## config.mk

```make
export PLATFORM = ihp-sg13g2
export DESIGN_NAME = lfsr_rr_arbiter
export DESIGN_NICKNAME = d
export VERILOG_FILES = /design/src/rtl/lfsr_rr_arbiter.sv
export SDC_FILE = /design/constraint.sdc
export NUM_CORES = 1
export LEC_CHECK = 0
export BUFFER_PORTS_ARGS = -buffer_cell sg13g2_buf_2
export CAP_MARGIN = 20
export CORE_AREA = 18 18 81 84
export CTS_BUF_LIST = sg13g2_buf_4
export DETAILED_ROUTE_END_ITERATION = 12
export DIE_AREA = 0 0 99 102
export PLACE_DENSITY = 0.79
export SLEW_MARGIN = 20
export SYNTH_ARGS = -nofsm -noshare
export SYNTH_HDL_FRONTEND = slang
export SYNTH_SLANG_ARGS = --single-unit
```

## constraint.sdc

```tcl
create_clock -name clk -period 2 [get_ports clk]
set_input_delay 0.1 -clock clk [delete_from_list [all_inputs] [get_ports clk]]
set_output_delay 0.1 -clock clk [all_outputs]
set_load 0.01 [all_outputs]
```

## src/rtl/lfsr_rr_arbiter.sv

```systemverilog
// lfsr_rr_arbiter: one Fibonacci LFSR shared by NREQ requesters.
// Round-robin grant, bursts of up to BURST words, guarded seed-load path.
module lfsr_rr_arbiter #(
    parameter int unsigned   W     = 4,
    parameter logic [W-1:0]  TAPS  = 4'b0011,
    parameter logic [W-1:0]  SEED  = 'd1,
    parameter int unsigned   NREQ  = 4,
    parameter int unsigned   BURST = 4
) (
    input  logic            clk,
    input  logic            rst,
    input  logic [NREQ-1:0] req,
    output logic [NREQ-1:0] gnt,
    output logic            rnd_valid,
    output logic [W-1:0]    rnd_data,
    output logic            busy,
    input  logic            seed_we,
    input  logic [W-1:0]    seed_data,
    output logic            seed_ready,
    output logic            seed_err
);

    localparam int unsigned PW = (NREQ > 1) ? $clog2(NREQ) : 1;
    localparam int unsigned BW = $clog2(BURST + 1);

    typedef enum logic [1:0] {
        ST_IDLE,
        ST_SERVE,
        ST_SEED
    } state_t;

    state_t          state_q;
    logic [W-1:0]    lfsr_q;
    logic [W-1:0]    seed_q;
    logic [PW-1:0]   ptr_q;
    logic [PW-1:0]   winner_q;
    logic [BW-1:0]   beat_q;
    logic [NREQ-1:0] gnt_q;
    logic            seed_err_q;

    logic [W-1:0]    lfsr_step;
    logic [W-1:0]    lfsr_d;
    logic [PW-1:0]   winner_d;
    logic            win_found;
    logic [PW:0]     cand;
    logic [PW-1:0]   ptr_d;
    logic [BW-1:0]   beat_d;
    logic            last_beat;

    // Next LFSR word; an all-zero result would lock up, so fall back to SEED.
    always_comb begin
        lfsr_step = {^(lfsr_q & TAPS), lfsr_q[W-1:1]};
        lfsr_d    = (lfsr_step == '0) ? SEED : lfsr_step;
    end

    // Round-robin pick: first set request scanning ptr, ptr+1, ... modulo NREQ.
    always_comb begin
        win_found = 1'b0;
        winner_d  = '0;
        cand      = '0;
        for (int unsigned i = 0; i < NREQ; i++) begin
            cand = {1'b0, ptr_q} + (PW+1)'(i);
            if (cand >= (PW+1)'(NREQ)) begin
                cand = cand - (PW+1)'(NREQ);
            end
            if (!win_found && req[cand[PW-1:0]]) begin
                win_found = 1'b1;
                winner_d  = cand[PW-1:0];
            end
        end
    end

    // Pointer successor of the current winner and burst beat bookkeeping.
    always_comb begin
        ptr_d     = (winner_q == PW'(NREQ - 1)) ? '0 : winner_q + PW'(1);
        beat_d    = beat_q + BW'(1);
        last_beat = (beat_d == BW'(BURST));
    end

    // Arbiter FSM with registered grant, pointer, LFSR and seed error pulse.
    always_ff @(posedge clk or negedge rst) begin
        if (!rst) begin
            state_q    <= ST_IDLE;
            lfsr_q     <= SEED;
            seed_q     <= SEED;
            ptr_q      <= '0;
            winner_q   <= '0;
            beat_q     <= '0;
            gnt_q      <= '0;
            seed_err_q <= 1'b0;
        end else begin
            seed_err_q <= 1'b0;
            case (state_q)
                ST_IDLE: begin
                    if (seed_we) begin
                        seed_q     <= seed_data;
                        // Raised here so the pulse coincides with the SEED cycle.
                        seed_err_q <= (seed_data == '0);
                        state_q    <= ST_SEED;
                    end else if (win_found) begin
                        winner_q <= winner_d;
                        gnt_q    <= NREQ'(1) << winner_d;
                        beat_q   <= '0;
                        state_q  <= ST_SERVE;
                    end
                end
                ST_SERVE: begin
                    if (req[winner_q]) begin
                        lfsr_q <= lfsr_d;
                        beat_q <= beat_d;
                        if (last_beat) begin
                            gnt_q   <= '0;
                            ptr_q   <= ptr_d;
                            state_q <= ST_IDLE;
                        end
                    end else begin
                        gnt_q   <= '0;
                        ptr_q   <= ptr_d;
                        state_q <= ST_IDLE;
                    end
                end
                ST_SEED: begin
                    lfsr_q  <= (seed_q == '0) ? SEED : seed_q;
                    state_q <= ST_IDLE;
                end
                default: begin
                    state_q <= ST_IDLE;
                end
            endcase
        end
    end

    assign gnt        = gnt_q;
    assign rnd_data   = lfsr_q;
    assign rnd_valid  = (state_q == ST_SERVE) && req[winner_q];
    assign seed_ready = (state_q == ST_IDLE);
    assign busy       = (state_q != ST_IDLE);
    assign seed_err   = seed_err_q;

endmodule

```

## ihp-sg13g2_excerpts/config.mk

```make
# Some lines of ihp-sg13g2/config.mk
# The design's config.mk overrides what is set with ?=.
export DONT_USE_CELLS += \
sg13g2_lgcp_1 \
sg13g2_sighold \
sg13g2_slgcp_1 \
sg13g2_dfrbp_2
export CORE_MARGIN ?= 17.5
export PLACE_DENSITY ?= 0.65
export MIN_ROUTING_LAYER    ?= Metal2
export MAX_ROUTING_LAYER    ?= Metal5
```

## ihp-sg13g2_excerpts/tech.lef

```lef
# Some lines of ihp-sg13g2/lef/sg13g2_tech.lef
LAYER Metal1
  TYPE ROUTING ;
  DIRECTION HORIZONTAL ;
  PITCH 0.42 ;
  WIDTH 0.16 ;
END Metal1
LAYER Metal2
  TYPE ROUTING ;
  DIRECTION VERTICAL ;
  PITCH 0.48 ;
  WIDTH 0.20 ;
END Metal2
LAYER Metal3
  TYPE ROUTING ;
  DIRECTION HORIZONTAL ;
  PITCH 0.42 ;
  WIDTH 0.20 ;
END Metal3
LAYER Metal4
  TYPE ROUTING ;
  DIRECTION VERTICAL ;
  PITCH 0.48 ;
  WIDTH 0.20 ;
END Metal4
LAYER Metal5
  TYPE ROUTING ;
  DIRECTION HORIZONTAL ;
  PITCH 0.42 ;
  WIDTH 0.20 ;
END Metal5
# Some lines of ihp-sg13g2/lef/sg13g2_stdcell.lef
SITE CoreSite
  CLASS CORE ;
  SIZE 0.48 BY 3.78 ;
END CoreSite
```

## ihp-sg13g2_excerpts/setRC.tcl

```tcl
# Some lines of ihp-sg13g2/setRC.tcl
# Resistance in kohm and capacitance in pF, per um of wire. Final timing uses extracted values instead.
set_layer_rc -layer Metal2 -resistance 2.53519E-03 -capacitance 1.69121E-04
set_layer_rc -layer Metal3 -resistance 1.54329E-03 -capacitance 1.82832E-04
set_layer_rc -layer Metal4 -resistance 6.31424E-04 -capacitance 1.66454E-04
set_layer_rc -layer Metal5 -resistance 6.84051E-04 -capacitance 8.57431E-05
set_wire_rc -signal -resistance 2.07259E-03 -capacitance 1.73072E-04
set_wire_rc -clock -resistance 2.48603E-03 -capacitance 1.44812E-04
```

## ihp-sg13g2_excerpts/cells.lib

```liberty
/* Excerpt of the cell library that the flow read, with its values unchanged. It holds, for a
   selection of cell families, the type with the most total area after synthesis of the first run.
   Some cells of the worst setup path after synthesis of the first run are included. Delay tables
   are given for some arcs of that path, cut to the rows and columns near its slews and loads. Where
   several tables fit an arc's edges, the slowest sets its delay; tables that set no delay on this
   path are left out. Other cells, attributes and tables are omitted. */
/* ihp-sg13g2/lib/sg13g2_stdcell_typ_1p20V_25C.lib */
library (sg13g2_stdcell_typ_1p20V_25C) {
  delay_model : table_lookup;
  capacitive_load_unit (1,pf);
  leakage_power_unit : "1pW";
  time_unit : "1ns";
  voltage_unit : "1V";
  input_threshold_pct_fall : 50;
  input_threshold_pct_rise : 50;
  nom_temperature : 25;
  nom_voltage : 1.2;
  output_threshold_pct_fall : 50;
  output_threshold_pct_rise : 50;
  slew_lower_threshold_pct_fall : 20;
  slew_lower_threshold_pct_rise : 20;
  slew_upper_threshold_pct_fall : 80;
  slew_upper_threshold_pct_rise : 80;
  operating_conditions (sg13g2_stdcell_typ_1p20V_25C) {
    process : 1;
    temperature : 25;
    voltage : 1.2;
  }
  lu_table_template (TIMING_DELAY_7x7ds1) {
    variable_1 : input_net_transition;
    variable_2 : total_output_net_capacitance;
  }
  cell (sg13g2_a21oi_1) {
    area : 9.072;
    cell_leakage_power : 114.477;
    pin (Y) {
      direction : "output";
      function : "!((A1*A2)+B1)";
    }
    pin (A1) {
      direction : "input";
      capacitance : 0.00301392;
    }
    pin (A2) {
      direction : "input";
      capacitance : 0.00304949;
    }
    pin (B1) {
      direction : "input";
      capacitance : 0.00287829;
    }
  }
  cell (sg13g2_a21oi_2) {
    area : 14.5152;
    pin (Y) {
      direction : "output";
      function : "!((A1*A2)+B1)";
      timing () {
        related_pin : "A2";
        timing_sense : negative_unate;
        timing_type : combinational;
        cell_rise (TIMING_DELAY_7x7ds1) {
          index_1 ("0.0186, 0.0966");
          index_2 ("0.001, 0.0468");
          values ( \
            "0.0509954, 0.185723", \
            "0.0785486, 0.218856" \
          );
        }
      }
    }
    pin (A1) {
      direction : "input";
      capacitance : 0.00581304;
    }
    pin (A2) {
      direction : "input";
      capacitance : 0.00608028;
    }
    pin (B1) {
      direction : "input";
      capacitance : 0.00564011;
    }
  }
  cell (sg13g2_and2_1) {
    area : 9.072;
    pin (X) {
      direction : "output";
      function : "(A*B)";
      timing () {
        related_pin : "A";
        timing_sense : positive_unate;
        timing_type : combinational;
        cell_fall (TIMING_DELAY_7x7ds1) {
          index_1 ("0.0966, 0.174");
          index_2 ("0.001, 0.0234");
          values ( \
            "0.0899375, 0.147249", \
            "0.110853, 0.169767" \
          );
        }
      }
    }
    pin (A) {
      direction : "input";
      capacitance : 0.00254256;
    }
    pin (B) {
      direction : "input";
      capacitance : 0.00253612;
    }
  }
  cell (sg13g2_dfrbpq_1) {
    area : 48.9888;
    cell_leakage_power : 510.516;
    pin (Q) {
      direction : "output";
      function : "IQ";
      timing () {
        related_pin : "CLK";
        timing_sense : non_unate;
        timing_type : rising_edge;
        cell_rise (TIMING_DELAY_7x7ds1) {
          index_1 ("0.0186, 0.0966");
          index_2 ("0.001, 0.0234");
          values ( \
            "0.156312, 0.221556", \
            "0.193883, 0.259702" \
          );
        }
      }
    }
    pin (CLK) {
      direction : "input";
      capacitance : 0.00276968;
    }
    pin (D) {
      direction : "input";
      capacitance : 0.00141962;
    }
    pin (RESET_B) {
      direction : "input";
      capacitance : 0.00508666;
    }
    ff (IQ,IQN) {
      clear : "RESET_B'";
      clocked_on : "CLK";
      next_state : "D";
    }
  }
  cell (sg13g2_mux2_1) {
    area : 18.144;
    cell_leakage_power : 246.339;
    pin (X) {
      direction : "output";
      function : "(!S*A0)+(S*A1)";
      timing () {
        related_pin : "S";
        timing_sense : negative_unate;
        timing_type : combinational;
        when : "(A0 * !A1)";
        cell_fall (TIMING_DELAY_7x7ds1) {
          index_1 ("0.0186, 0.0966, 0.174");
          index_2 ("0.001, 0.0234");
          values ( \
            "0.138607, 0.204684", \
            "0.171992, 0.237997", \
            "0.193266, 0.259153" \
          );
        }
      }
    }
    pin (A0) {
      direction : "input";
      capacitance : 0.00278055;
    }
    pin (A1) {
      direction : "input";
      capacitance : 0.00288461;
    }
    pin (S) {
      direction : "input";
      capacitance : 0.00505031;
    }
  }
  cell (sg13g2_mux4_1) {
    area : 38.1024;
    pin (X) {
      direction : "output";
      function : "(A0*(!S0*!S1))+(A1*(S0*!S1))+(A2*(!S0*S1))+(A3*(S0*S1))";
      timing () {
        related_pin : "S0";
        timing_sense : negative_unate;
        timing_type : combinational;
        when : "(A2 * !A3 * S1)";
        cell_fall (TIMING_DELAY_7x7ds1) {
          index_1 ("0.0186, 0.0966, 0.174");
          index_2 ("0.0234, 0.039");
          values ( \
            "0.275779, 0.316005", \
            "0.315231, 0.355565", \
            "0.3404, 0.380296" \
          );
        }
      }
    }
    pin (A0) {
      direction : "input";
      capacitance : 0.0027824;
    }
    pin (A1) {
      direction : "input";
      capacitance : 0.00275974;
    }
    pin (A2) {
      direction : "input";
      capacitance : 0.00278105;
    }
    pin (A3) {
      direction : "input";
      capacitance : 0.00284281;
    }
    pin (S0) {
      direction : "input";
      capacitance : 0.00824878;
    }
    pin (S1) {
      direction : "input";
      capacitance : 0.00501805;
    }
  }
  cell (sg13g2_nand2_1) {
    area : 7.2576;
    cell_leakage_power : 81.2456;
    pin (Y) {
      direction : "output";
      function : "!(A*B)";
    }
    pin (A) {
      direction : "input";
      capacitance : 0.00288593;
    }
    pin (B) {
      direction : "input";
      capacitance : 0.00297812;
    }
  }
  cell (sg13g2_o21ai_1) {
    area : 9.072;
    cell_leakage_power : 126.64;
    pin (Y) {
      direction : "output";
      function : "!((A1+A2)*B1)";
    }
    pin (A1) {
      direction : "input";
      capacitance : 0.00337155;
    }
    pin (A2) {
      direction : "input";
      capacitance : 0.0033406;
    }
    pin (B1) {
      direction : "input";
      capacitance : 0.00320963;
    }
  }
}
```

---- Yosys cells after proc, flatten, opt, wreduce, memory -nomap -nowiden ----
Cells that the tools add are included.
operators by class
  shift-type cells ........................ 1
  magnitude comparators ................... 9
  equal/unequal tests ..................... 10
  bitwise gates (word level) .............. 1
  reduce and logical (&&, ||, !) cells .... 22
  multiplexer cells ....................... 45
  add/subtract/negate cells ............... 9
operators with widths
  kind                   number
  $mux W2                15
  $mux W4                7
  $pmux W4 S2            2
  $lt A2 B3 Y1 const B   5
  $logic_not A4 Y1       3
  $mux W1                11
  $bmux W1 S2            5
  $ge A3 B3 Y1 const B   3
  $mux W3                3
  $reduce_and A2 Y1      4
  $reduce_and A4 Y1      2
  $sub A2 B1 Y2 const B  4
  $add A2 B2 Y3 const B  2
  $ne A2 B2 Y1 const B   3
  $pmux W3 S2            1
  $reduce_bool A2 Y1     3
  $eq A2 B2 Y1 const B   2
  $logic_and A1 B1 Y1    4
  $pmux W2 S2            1
  $reduce_xor A4 Y1      1
  $shl A1 B2 Y4 const A  1
  $add A2 B1 Y3 const B  1
  $add A3 B1 Y3 const B  1
  $eq A3 B3 Y1 const B   1
  10 further kinds       12
storage, ports and cells
  word-level logic and storage cells ...... 105
  input bits .............................. 11
  flip-flop bits (word level) ............. 22

---- Depth between registers and ports, before layout ----
Gate-level depths: netlist of the first run.
  depth in word-level cells ............... 18
  gate-level depth with buffers ........... 7

---- Worst setup path before layout of the first run ----
Ideal clock, no wire load.
  path type ............................... reg2reg
  start ................................... reg winner_q[1]
  end ..................................... reg gnt_q[2] (netlist: gnt[2])
  library setup time ...................... 0.122 ns
  path slack .............................. 0.965 ns
  data required time ...................... 1.878 ns
  arrival time ............................ 0.913 ns
  period minus slack after synthesis ...... 1.035 ns
  stages on the path, launching flop included .. 5
  cells stage by stage .................... dfrbpq_1 > mux4_1 > and2_1 > a21oi_2 > mux2_1
on the way
  longest elaborated chain between the ends .. 4
ends and longest elaborated chain
  what                                                               line  text
  start, declared                                                    36    logic [PW-1:0] winner_q;
  start signal, assigned                                             101   winner_q <= winner_d;
  $bmux W1 S2 (*)                                                    108   if (req[winner_q]) begin
  $mux W1 (not written as such) (*)                                  108
  $ne A3 B3 Y1 (no line) / $mux W4 (equally long branches)           -
  $reduce_and A4 Y1 (no line) / $pmux W4 S2 (equally long branches)  -
  end signal, assigned                                               102   gnt_q <= NREQ'(1) << winner_d;
  end, declared                                                      38    logic [NREQ-1:0] gnt_q;
Mark *: on every way between the ends. The rest lies on a longest branch, timed or not. The select of a mux whose other input is x is not followed.
A chain may end at the register's enable or synchronous reset.

---- Worst setup path after layout of the first run ----
  start ................................... reg winner_q[1]
  end ..................................... reg gnt_q[1] (netlist: gnt[1])
The elaborated chain is that of the path after synthesis.

---- Cells and area after synthesis of the first run, for the excerpt's cell types ----
cells by type
  cell              number  area of all instances (um^2)
  dfrbpq_1          22      1077.8
  mux2_1            14      254.0
  o21ai_1           9       81.6
  a21oi_1           8       72.6
  nand2_1           9       65.3
  mux4_1            1       38.1
  and2_1            2       18.1
  a21oi_2           1       14.5
  other types (21)  50      500.7
  all cells         116     2122.8

---- Slew, load and delay along the worst setup path after synthesis of the first run ----
Ideal clock, no wire load.
launch
  path type ............................... reg2reg
  launch clock arrival .................... 0.0000 ns
arcs
  cell      timing arc  transitions   input transition (ns)  load (pF)  arc delay (ns)
  dfrbpq_1  CLK to Q    rise to rise  0.0000                 0.0178     0.1960
  mux4_1    S0 to X     rise to fall  0.0814                 0.0246     0.3107
  and2_1    A to X      fall to fall  0.1042                 0.0088     0.1121
  a21oi_2   A2 to Y     fall to rise  0.0398                 0.0204     0.1162
  mux2_1    S to X      rise to fall  0.1131                 0.0014     0.1778
at the end point
  arrival time ............................ 0.9127 ns
  data required time ...................... 1.8781 ns
  path slack .............................. 0.9654 ns

==> metrics.txt, run 1 <==
# TYPE chip_impl_metric gauge
chip_impl_metric{name="grt_overflow_total",unit=""} 0
chip_impl_info{name="synth_largest_area_cell",value="sg13g2_dfrbpq_1"} 1
chip_impl_metric{name="design_area",unit="um2"} 2420
chip_impl_metric{name="cts-root-to-sink-buffers",unit=""} 2
chip_impl_metric{name="cts_inserted_buffers",unit=""} 5
chip_impl_info{name="worst-setup-path-type",value="flip-flop to flip-flop"} 1
chip_impl_metric{name="vias_per_cell",unit=""} 6.16
chip_impl_metric{name="dr.pass1.iters",unit=""} 4
chip_impl_metric{name="drcViolationCount",unit=""} 0
chip_impl_info{name="startpoint_type",value="flip-flop"} 1
chip_impl_info{name="critical_path_cell_by_cell",value="mux4_1 -> and2_1 -> a21oi_2 -> mux2_1"} 1
chip_impl_metric{name="timing.max_slew.rel_slack",unit=""} 0.894
chip_impl_metric{name="wirelength_metal2",unit="mm"} 1.95
chip_impl_metric{name="synth_seq_cells",unit=""} 22
chip_impl_info{name="post_synth_main_area_contributors",value="sg13g2_dfrbpq_1 (51%), sg13g2_mux2_1 (12%), sg13g2_o21ai_1 (3.8%), sg13g2_a21oi_1 (3.4%), sg13g2_nand2_1 (3.1%)"} 1
chip_impl_metric{name="antenna_violating_nets_post_route",unit=""} 0
chip_impl_metric{name="clk_pin_slew",unit="ns"} 0.04
chip_impl_metric{name="grt_antenna_before_repair",unit=""} 0
chip_impl_metric{name="vdd_drop_max",unit="V"} 0.00378
chip_impl_metric{name="nNetsFinal",unit=""} 160
chip_impl_metric{name="synth_top_cell_area_share",unit=""} 0.508
chip_impl_metric{name="post_synth_instance_area",unit="um2"} 2120
chip_impl_metric{name="drv_fanout",unit=""} 0
chip_impl_metric{name="critPathRequiredTime",unit="ns"} 2.07
chip_impl_metric{name="initialDrtViolationCount",unit=""} 54
chip_impl_metric{name="fin_util",unit=""} 0.603
chip_impl_metric{name="slowest_delay",unit="ns"} 0.36
chip_impl_metric{name="hold-worst-slack",unit="ns"} 0.0526
chip_impl_metric{name="std_cell_rows",unit=""} 17
chip_impl_metric{name="post_drt_wl_per_cell",unit="um"} 24.2
chip_impl_metric{name="global_route.usage.total",unit=""} 0.0549
chip_impl_info{name="tritoncts_clock_tree",value="done"} 1
chip_impl_metric{name="grt_start_max_net_pins",unit=""} 9
chip_impl_metric{name="fin_skew",unit="ns"} 0.00340
chip_impl_metric{name="post-route-min-period",unit="ns"} 1.14
chip_impl_info{name="endpoint_kind",value="flip-flop"} 1
chip_impl_metric{name="totalWireLength",unit="mm"} 3.61
chip_impl_metric{name="core",unit="um2"} 4010
chip_impl_metric{name="synth_simple_gate_area_share",unit=""} 0.198
chip_impl_info{name="main_combinational_cell_family_by_area_after_synthesis",value="simple AND/OR/NAND/NOR gates"} 1
chip_impl_metric{name="h_tree_level_count",unit=""} 2
chip_impl_metric{name="diode_count",unit=""} 0
chip_impl_metric{name="final_min_period_over_clock_period",unit=""} 0.571
chip_impl_metric{name="proportion_of_layout_cells_with_a_drive_suffix_above_1",unit=""} 0.228
chip_impl_metric{name="grt_use_metal3",unit=""} 0.0814
chip_impl_metric{name="initial_utilization",unit=""} 0.529
chip_impl_metric{name="synthDistinctLibCells",unit=""} 29
chip_impl_info{name="critPathSlowestCell",value="sg13g2_mux4_1"} 1
chip_impl_metric{name="port-buffer-count",unit=""} 22
chip_impl_metric{name="syn2layout_area_growth",unit="%"} 13.8
chip_impl_metric{name="hold_violation_total_from_the_final_report",unit=""} 0
chip_impl_metric{name="metal3_wirelength",unit="mm"} 1.56
chip_impl_metric{name="post_synth.cell_area_avg",unit="um2"} 18.3
chip_impl_metric{name="global_route_track_usage_on_metal4",unit=""} 0
chip_impl_metric{name="slew_violations",unit=""} 0
chip_impl_metric{name="yosys.area_share.xor_xnor",unit=""} 0.0137
chip_impl_metric{name="fill_cells",unit=""} 220
chip_impl_metric{name="cts_resized",unit=""} 0
chip_impl_metric{name="power.density_cell_area",unit="nW/um2"} 722
chip_impl_metric{name="yosys_warnings",unit=""} 1
chip_impl_metric{name="post-dp-hpwl",unit="mm"} 2.86
chip_impl_info{name="clockRootBuffer",value="sg13g2_buf_4"} 1
chip_impl_metric{name="die_h",unit="um"} 102
chip_impl_metric{name="max_cap_violations",unit=""} 0
chip_impl_metric{name="synthesis.nets",unit=""} 127
chip_impl_metric{name="clock_latency",unit="ns"} 0.19
chip_impl_info{name="status",value="finished clean"} 1
chip_impl_metric{name="fp.dieArea",unit="um2"} 10100
chip_impl_metric{name="total_leakage_power",unit="nW"} 110
chip_impl_metric{name="first_global_vias",unit=""} 969
chip_impl_metric{name="cts_hold_buffers",unit=""} 0
chip_impl_metric{name="grt_pass1_wl",unit="mm"} 5.96
chip_impl_metric{name="globalplace.congestion",unit=""} 0.513
chip_impl_metric{name="cts.sinks",unit=""} 22
chip_impl_metric{name="post_synth_inst_count",unit=""} 116
chip_impl_metric{name="final-setup-viol-count",unit=""} 0
chip_impl_metric{name="design.portCount",unit=""} 23
chip_impl_metric{name="use_metal2",unit=""} 0.144
chip_impl_metric{name="synth-compound-area-share",unit=""} 0.0974
chip_impl_metric{name="timing.critical_path.arrival",unit="ns"} 1.22
chip_impl_metric{name="post-cts-setup-buffer-count",unit=""} 0
chip_impl_metric{name="synthMuxAreaShare",unit=""} 0.147
chip_impl_info{name="rsz_0062_raised_after_global_routing",value="false"} 1
chip_impl_info{name="synth-main-ff-cell",value="sg13g2_dfrbpq_1"} 1
chip_impl_metric{name="worst-path-max-fanout",unit=""} 7
chip_impl_info{name="worstHoldPathType",value="primary input to flip-flop"} 1
chip_impl_metric{name="ys_seq_area_frac",unit=""} 0.508
chip_impl_metric{name="maxClockFrequency",unit="MHz"} 875
chip_impl_metric{name="vias",unit=""} 918
chip_impl_metric{name="place_area",unit="um2"} 2330
chip_impl_metric{name="metal4_routed_length",unit="um"} 90
chip_impl_metric{name="die_w",unit="um"} 99
chip_impl_metric{name="tns",unit="ns"} 0
chip_impl_metric{name="max_slew.worst_pin.slew",unit="ns"} 0.267
chip_impl_metric{name="tap_cells",unit=""} 0
chip_impl_info{name="grt-busiest-layer",value="Metal2"} 1
chip_impl_info{name="final_cell_mix",value="sg13g2_dfrbpq_1 (22), sg13g2_buf_2 (22), sg13g2_mux2_1 (14)"} 1
## worst max-delay path: cells and delay by family, from the launching register on
kind | cells | cell delay, ns
AOI/OAI and AO/OA | 1 | 0.12
DFF | 1 | 0.23
and+or+nand+nor | 1 | 0.13
muxes | 2 | 0.54
## registers in the layout, indices dropped and copies added, names as in the netlist
| name | count |
|---|---|
| state_q | 2 |
| gnt | 4 |
| winner_q | 2 |
| rnd_data | 4 |
| ptr_q | 2 |
| beat_q | 3 |
| seed_q | 4 |
| seed_err | 1 |
## layout make-up
type	instances	area (um2)	area share
Multi-Input combinational cell	84	969	0.401
Clock inverter	2	10.9	0.00450
Inverter	8	43.5	0.0180
Clock buffer	5	72.6	0.0300
Timing Repair Buffer	28	243	0.101
Sequential cell	22	1080	0.446
## synthesized netlist by cell type (all sizes together), types with 2 or more instances
cell type,count
mux2,15
dfrbpq,22
xnor2,2
buf,2
a21oi,9
nor3,4
o21ai,9
nor4,5
nand2,11
nand2b,3
nand3,3
inv,8
or3,2
and2,2
nor2,8
nor2b,5
## path summary, 6_finish.rpt
kind,startpoint,end,slack [ns],cells past startpoint
setup / recovery,winner_q[1],gnt[1],0.86,4
hold / removal,seed_data[0],seed_q[0],0.05,2
setup reg to reg,winner_q[1],gnt[1],0.86,4
hold reg to reg,seed_q[0],seed_q[0],0.29,2
max in group asynchronous,rst,winner_q[1],1.56,2
min in group asynchronous,rst,seed_err,0.15,1
## cells by family (layout without fill, tap and decap cells)
family	count (synthesis)	in the layout
flip-flops	22	22
XOR/XNOR	2	2
AND/OR/NAND/NOR	45	45
AO/OA/AOI/OAI	21	21
buffers and inverters	10	43
multiplexers	16	16
## power by group
part           switching [mW]  internal (mW)  total, mW
Sequential              0.104          0.853      0.956
Clock                  0.0922         0.0950      0.187
Combinational           0.282          0.320      0.601
## through the flow
step	setup WS [ns]	std cells	total power, mW
2_1_floorplan	0.965	116	1.39
3_3_place_gp	0.902	142	1.54
3_5_place_dp	0.883	142	1.57
4_1_cts	0.857	149	1.76
5_1_grt	0.764	149	1.86
6_report	0.858	149	1.75
## metal layers
metal	vias up	share of wire
Metal1	492	-
Metal2	406	0.54
Metal5	-	0.0017
Metal4	2	0.025
Metal3	18	0.43
(Power assumes the default switching activity.)
==> run 2, diff against run 1 <==
Settings changed: CORE_AREA 18 18 81 84 to 18 18 84 87, DIE_AREA 0 0 99 102 to 0 0 102 105, PLACE_DENSITY 0.79 to 0.76.
Clock period 2 ns to 1 ns, I/O delays scaled along.
==> metrics.txt, run 2 (synthesis results as in run 1) <==
# TYPE chip_impl_metric gauge
chip_impl_metric{name="final_critical_path_setup_slack",unit="ns"} -0.0346
chip_impl_metric{name="std_cell_rows",unit=""} 18
chip_impl_metric{name="maxClockFrequency",unit="MHz"} 967
chip_impl_info{name="tritoncts_clock_tree",value="done"} 1
chip_impl_metric{name="die_h",unit="um"} 105
chip_impl_metric{name="pwr-share-comb",unit=""} 0.381
chip_impl_metric{name="cts_inserted_buffers",unit=""} 5
chip_impl_metric{name="vias_per_cell",unit=""} 6.25
chip_impl_metric{name="h_tree_level_count",unit=""} 2
chip_impl_metric{name="antenna_violating_nets_post_route",unit=""} 0
chip_impl_info{name="critical_path_cell_by_cell",value="mux4_1 -> buf_8 -> nand2_2 -> inv_2 -> buf_8 -> buf_8"} 1
chip_impl_metric{name="worst-path-max-fanout",unit=""} 5
chip_impl_metric{name="vias",unit=""} 1012
chip_impl_info{name="failed_checks",value="setup timing"} 1
chip_impl_info{name="endpoint_kind",value="output pin"} 1
chip_impl_metric{name="wirelength_metal2",unit="mm"} 2.15
chip_impl_metric{name="diode_count",unit=""} 0
chip_impl_metric{name="totalWireLength",unit="mm"} 3.95
chip_impl_metric{name="critPathRequiredTime",unit="ns"} 0.95
chip_impl_metric{name="final_min_period_over_clock_period",unit=""} 1.03
chip_impl_metric{name="design_area",unit="um2"} 2600
chip_impl_metric{name="initial_utilization",unit=""} 0.474
chip_impl_metric{name="max_cap_violations",unit=""} 0
chip_impl_info{name="worstHoldPathType",value="primary input to flip-flop"} 1
chip_impl_info{name="rsz_0062_raised_after_global_routing",value="true"} 1
chip_impl_metric{name="grt_pass1_wl",unit="mm"} 6.24
chip_impl_metric{name="fin_util",unit=""} 0.581
chip_impl_metric{name="final-setup-viol-count",unit=""} 3
chip_impl_metric{name="drv_fanout",unit=""} 0
chip_impl_info{name="layout_commonest_cell",value="sg13g2_buf_2"} 1
chip_impl_metric{name="port-buffer-count",unit=""} 22
chip_impl_info{name="path_delay_family",value="buffers and inverters"} 1
chip_impl_metric{name="clk_pin_slew",unit="ns"} 0.04
chip_impl_metric{name="power_frac_seq",unit=""} 0.515
chip_impl_metric{name="initialDrtViolationCount",unit=""} 120
chip_impl_info{name="final_cell_mix",value="sg13g2_buf_2 (23), sg13g2_dfrbpq_1 (20), sg13g2_mux2_1 (14), sg13g2_buf_1 (14)"} 1
chip_impl_metric{name="post-route-min-period",unit="ns"} 1.03
chip_impl_metric{name="proportion_of_layout_cells_with_a_drive_suffix_above_1",unit=""} 0.272
chip_impl_metric{name="place_inst",unit=""} 149
chip_impl_metric{name="tap_cells",unit=""} 0
chip_impl_metric{name="drcViolationCount",unit=""} 0
chip_impl_metric{name="report.power.total",unit="mW"} 3.73
chip_impl_metric{name="hold_violation_total_from_the_final_report",unit=""} 0
chip_impl_metric{name="power_report.internal_total",unit="mW"} 2.68
chip_impl_metric{name="core",unit="um2"} 4470
chip_impl_metric{name="grt_start_max_net_pins",unit=""} 9
chip_impl_metric{name="power.density_cell_area",unit="nW/um2"} 1440
chip_impl_metric{name="post_drt_wl_per_cell",unit="um"} 24.4
chip_impl_metric{name="global_route.usage.total",unit=""} 0.0546
chip_impl_metric{name="globalplace.congestion",unit=""} 0.511
chip_impl_metric{name="post-dp-hpwl",unit="mm"} 3.05
chip_impl_metric{name="dr.pass1.iters",unit=""} 4
chip_impl_metric{name="p_sw_frac",unit=""} 0.281
chip_impl_info{name="critPathSlowestCell",value="sg13g2_mux4_1"} 1
chip_impl_metric{name="metal4_routed_length",unit="um"} 140
chip_impl_metric{name="timing.max_slew.rel_slack",unit=""} 0.883
chip_impl_metric{name="design.portCount",unit=""} 23
chip_impl_metric{name="tns",unit="ns"} -0.0418
chip_impl_metric{name="timing.critical_path.buf_inv",unit=""} 4
chip_impl_metric{name="slew_violations",unit=""} 0
chip_impl_metric{name="timing.critical_path.arrival",unit="ns"} 0.98
chip_impl_metric{name="place_area",unit="um2"} 2390
chip_impl_metric{name="grt_antenna_before_repair",unit=""} 0
chip_impl_metric{name="die_w",unit="um"} 102
chip_impl_metric{name="cts.sinks",unit=""} 22
chip_impl_metric{name="first_global_vias",unit=""} 976
chip_impl_metric{name="grt_overflow_total",unit=""} 0
chip_impl_info{name="worst-setup-path-type",value="flip-flop to output pin"} 1
chip_impl_metric{name="stdcell_count",unit=""} 162
chip_impl_metric{name="netSwitchingPower",unit="mW"} 1.05
chip_impl_metric{name="metal3_wirelength",unit="mm"} 1.66
chip_impl_info{name="startpoint_type",value="flip-flop"} 1
chip_impl_metric{name="fin_skew",unit="ns"} 0.00422
chip_impl_metric{name="syn2layout_area_growth",unit="%"} 22.4
chip_impl_metric{name="clock_latency",unit="ns"} 0.19
chip_impl_metric{name="power.clock.fraction",unit=""} 0.104
chip_impl_metric{name="vdd_drop_max",unit="V"} 0.00764
chip_impl_info{name="timing.critical_path.mode_cell",value="sg13g2_buf_8"} 1
chip_impl_info{name="status",value="finished, violations left"} 1
chip_impl_metric{name="fp.dieArea",unit="um2"} 10700
chip_impl_metric{name="max_slew.worst_pin.slew",unit="ns"} 0.294
chip_impl_metric{name="nNetsFinal",unit=""} 173
chip_impl_info{name="clockRootBuffer",value="sg13g2_buf_4"} 1
chip_impl_metric{name="total_leakage_power",unit="nW"} 132
chip_impl_metric{name="cts-root-to-sink-buffers",unit=""} 2
chip_impl_metric{name="slowest_delay",unit="ns"} 0.26
run 2: cell types whose count changed in the layout (fill, tap and decap cells not counted), moves of 2 or more:
| cell | change |
|---|---|
| sg13g2_buf_1 | +8 |
| sg13g2_buf_8 | +3 |
| sg13g2_dfrbpq_1 | -2 |
| sg13g2_dfrbpq_2 | +2 |
run 2: path summary, 6_finish.rpt:
check                             start        end  slack, ns  depth (start not counted)
setup reg to reg            winner_q[1]     gnt[2]      -0.01                          4
setup / recovery            winner_q[1]  rnd_valid      -0.03                          6
hold reg to reg               seed_q[0]  seed_q[0]       0.29                          2
min in group asynchronous           rst  seed_q[3]       0.09                          1
max in group asynchronous           rst  beat_q[0]       0.59                          2
hold / removal             seed_data[3]   seed_err       0.05                          3
run 2: final cells by class:
class,instances,area [um2]
clock buffers,5,72.6
flip-flops and latches,22,1080
inverters,8,45.4
repair buffers,41,397
clock inverters,2,10.9
fillers,245,1880
multi-input cells,84,991
run 2: routing by layer:
layer   vias up  global-route usage  part of all wire
Metal2      467               0.157              0.54
Metal3       28              0.0735              0.42
Metal4        0             0.00142             0.035
Metal1      517                   -                 -
Metal5        -                   0                 0
run 2: stage by stage:
stage / worst slack (ns) / hold slack (ns)
floorplan: -0.00642 / 0.131
global placement: 0.0362 / 0.200
detailed placement: 0.0210 / 0.205
CTS: -0.0281 / 0.00272
global route: -0.0675 / 0.0509
finish: -0.0346 / 0.0549
run 2: timing repair:
item,CTS,global route
endpoints found under the setup margin,1,12
hold buffers,0,1
resized for setup,5,6
setup buffers,4,1
endpoints found under the hold margin,0,1
pin swaps,0,3
run 2: tightest hold or removal path: stages:
cell,delay (ns)
sg13g2_buf_2,0.06
sg13g2_nor4_1,0.04
sg13g2_nor2b_1,0.07
run 2: power groups by stage:
stage	Sequential, mW	Combinational (mW)	Clock, mW
2_1_floorplan	1.91	0.881	0
3_3_place_gp	1.92	1.22	0
3_5_place_dp	1.94	1.26	0
4_1_cts	1.92	1.37	0.395
5_1_grt	1.96	1.54	0.424
6_report	1.92	1.42	0.387
==> run 3, diff against run 2 <==
Settings changed: TNS_END_PERCENT set to 50.
==> metrics.txt, run 3 (synthesis results as in run 1) <==
# TYPE chip_impl_metric gauge
chip_impl_metric{name="clock_latency",unit="ns"} 0.19
chip_impl_metric{name="dr.pass1.iters",unit=""} 4
chip_impl_metric{name="place_inst",unit=""} 149
chip_impl_metric{name="grt_antenna_before_repair",unit=""} 0
chip_impl_metric{name="tap_cells",unit=""} 0
chip_impl_info{name="clockRootBuffer",value="sg13g2_buf_4"} 1
chip_impl_metric{name="post-dp-hpwl",unit="mm"} 3.05
chip_impl_metric{name="grt_overflow_total",unit=""} 0
chip_impl_info{name="endpoint_kind",value="output pin"} 1
chip_impl_metric{name="drcViolationCount",unit=""} 0
chip_impl_metric{name="clk_pin_slew",unit="ns"} 0.04
chip_impl_metric{name="syn2layout_area_growth",unit="%"} 22.4
chip_impl_metric{name="globalplace.congestion",unit=""} 0.511
chip_impl_info{name="reg_to_reg_start",value="winner_q[1]"} 1
chip_impl_info{name="crit_path_end",value="rnd_valid"} 1
chip_impl_metric{name="std_cell_rows",unit=""} 18
chip_impl_info{name="rsz_0062_raised_after_global_routing",value="true"} 1
chip_impl_metric{name="final-setup-viol-count",unit=""} 3
chip_impl_metric{name="drv_fanout",unit=""} 0
chip_impl_metric{name="stdcell_count",unit=""} 162
chip_impl_metric{name="fp.dieArea",unit="um2"} 10700
chip_impl_metric{name="report.power.total",unit="mW"} 3.73
chip_impl_metric{name="post_drt_wl_per_cell",unit="um"} 24.4
chip_impl_metric{name="max_cap_violations",unit=""} 0
chip_impl_metric{name="initial_utilization",unit=""} 0.474
chip_impl_metric{name="place_area",unit="um2"} 2390
chip_impl_metric{name="tns",unit="ns"} -0.0418
chip_impl_metric{name="grt_pass1_wl",unit="mm"} 6.24
chip_impl_metric{name="vias",unit=""} 1012
chip_impl_metric{name="max_slew.worst_pin.slew",unit="ns"} 0.294
chip_impl_metric{name="design.portCount",unit=""} 23
chip_impl_metric{name="port-buffer-count",unit=""} 22
chip_impl_metric{name="core",unit="um2"} 4470
chip_impl_metric{name="design_area",unit="um2"} 2600
chip_impl_metric{name="global_route.usage.total",unit=""} 0.0546
chip_impl_metric{name="total_leakage_power",unit="nW"} 132
chip_impl_info{name="status",value="finished, violations left"} 1
chip_impl_metric{name="area_of_the_multi_input_gates",unit="um2"} 991
chip_impl_info{name="tritoncts_clock_tree",value="done"} 1
chip_impl_metric{name="die_w",unit="um"} 102
chip_impl_metric{name="die_h",unit="um"} 105
chip_impl_metric{name="initialDrtViolationCount",unit=""} 120
chip_impl_metric{name="cts.sinks",unit=""} 22
chip_impl_info{name="crit_start",value="winner_q[1]"} 1
chip_impl_metric{name="vias_per_cell",unit=""} 6.25
chip_impl_metric{name="timing.critical_path.arrival",unit="ns"} 0.98
chip_impl_metric{name="worst-path-max-fanout",unit=""} 5
chip_impl_info{name="final_cell_mix",value="sg13g2_buf_2 (23), sg13g2_dfrbpq_1 (20), sg13g2_mux2_1 (14), sg13g2_buf_1 (14)"} 1
chip_impl_metric{name="nNetsFinal",unit=""} 173
chip_impl_metric{name="cts-root-to-sink-buffers",unit=""} 2
chip_impl_metric{name="totalWireLength",unit="mm"} 3.95
chip_impl_metric{name="sequential_cell_area",unit="um2"} 1080
chip_impl_info{name="layout_commonest_cell",value="sg13g2_buf_2"} 1
chip_impl_metric{name="timing.max_slew.rel_slack",unit=""} 0.883
chip_impl_metric{name="r2r.worst_path.cells",unit=""} 4
chip_impl_metric{name="pre_cts_ws",unit="ns"} 0.0210
chip_impl_info{name="r2r_end",value="gnt[2]"} 1
chip_impl_metric{name="vdd_drop_max",unit="V"} 0.00764
chip_impl_metric{name="hold_violation_total_from_the_final_report",unit=""} 0
chip_impl_metric{name="fin_util",unit=""} 0.581
chip_impl_info{name="worst-setup-path-type",value="flip-flop to output pin"} 1
chip_impl_info{name="startpoint_type",value="flip-flop"} 1
chip_impl_metric{name="antenna_violating_nets_post_route",unit=""} 0
chip_impl_info{name="failed_checks",value="setup timing"} 1
chip_impl_metric{name="grt_start_max_net_pins",unit=""} 9
chip_impl_metric{name="final_critical_path_setup_slack",unit="ns"} -0.0346
chip_impl_metric{name="diode_count",unit=""} 0
chip_impl_metric{name="critPathRequiredTime",unit="ns"} 0.95
chip_impl_metric{name="final_min_period_over_clock_period",unit=""} 1.03
chip_impl_info{name="worstHoldPathType",value="primary input to flip-flop"} 1
chip_impl_metric{name="fin_skew",unit="ns"} 0.00422
chip_impl_metric{name="regToRegSetupSlack",unit="ns"} -0.01
chip_impl_metric{name="fill_cells",unit=""} 245
chip_impl_metric{name="h_tree_level_count",unit=""} 2
chip_impl_metric{name="post-route-min-period",unit="ns"} 1.03
chip_impl_metric{name="proportion_of_layout_cells_with_a_drive_suffix_above_1",unit=""} 0.272
chip_impl_metric{name="slew_violations",unit=""} 0
chip_impl_metric{name="cts_inserted_buffers",unit=""} 5
chip_impl_metric{name="hold-worst-slack",unit="ns"} 0.0549
chip_impl_metric{name="maxClockFrequency",unit="MHz"} 967
chip_impl_metric{name="first_global_vias",unit=""} 976
chip_impl_metric{name="power.density_cell_area",unit="nW/um2"} 1440
==> run 3: final cells by class <==
| type | count | share of cell area |
|---|---|---|
| Sequential cell | 22 | 0.416 |
| Multi-Input combinational cell | 84 | 0.381 |
| Timing Repair Buffer | 41 | 0.153 |
| Clock buffer | 5 | 0.0279 |
| Inverter | 8 | 0.0175 |
| Clock inverter | 2 | 0.00419 |
==> run 3: report_power, final <==
part,internal (mW),switching (mW),total [mW]
clock network,0.190,0.197,0.387
logic,0.781,0.641,1.42
registers,1.71,0.209,1.92
total,2.68,1.05,3.73
==> run 3: how the worst min path moves through the flow <==
stage / start / end / depth (start not counted) / slack (ns)
global route: seed_data[3] / seed_q[3] / 2 / 0.05
floorplan: seed_data[0] / seed_q[0] / 1 / 0.13
CTS: seed_data[0] / seed_q[0] / 2 / 0.003
detailed placement: seed_data[0] / seed_q[0] / 2 / 0.21
global placement: seed_data[0] / seed_q[0] / 2 / 0.20
finish: seed_data[3] / seed_err / 3 / 0.05
==> run 3: what timing repair did <==
item	in CTS	in global routing
gates resized for setup	5	6
hold endpoints to repair	0	1
endpoints found under the setup margin	1	12
gates cloned	0	0
pin swaps	0	3
hold buffers	0	1
setup buffers	4	1
==> run 3: metal layers <==
metal | routed length (um) | track usage | share of wire
Metal2 | 2150 | 0.157 | 0.54
Metal3 | 1660 | 0.0735 | 0.42
Metal4 | 140 | 0.00142 | 0.035
Metal5 | 0 | 0 | 0
==> run 3: worst max-delay path, cell delays in order (launching register included) <==
cell and delay (ns):
sg13g2_dfrbpq_2 0.20, sg13g2_mux4_1 0.26, sg13g2_buf_8 0.10, sg13g2_nand2_2 0.04
sg13g2_inv_2 0.05, sg13g2_buf_8 0.08, sg13g2_buf_8 0.07
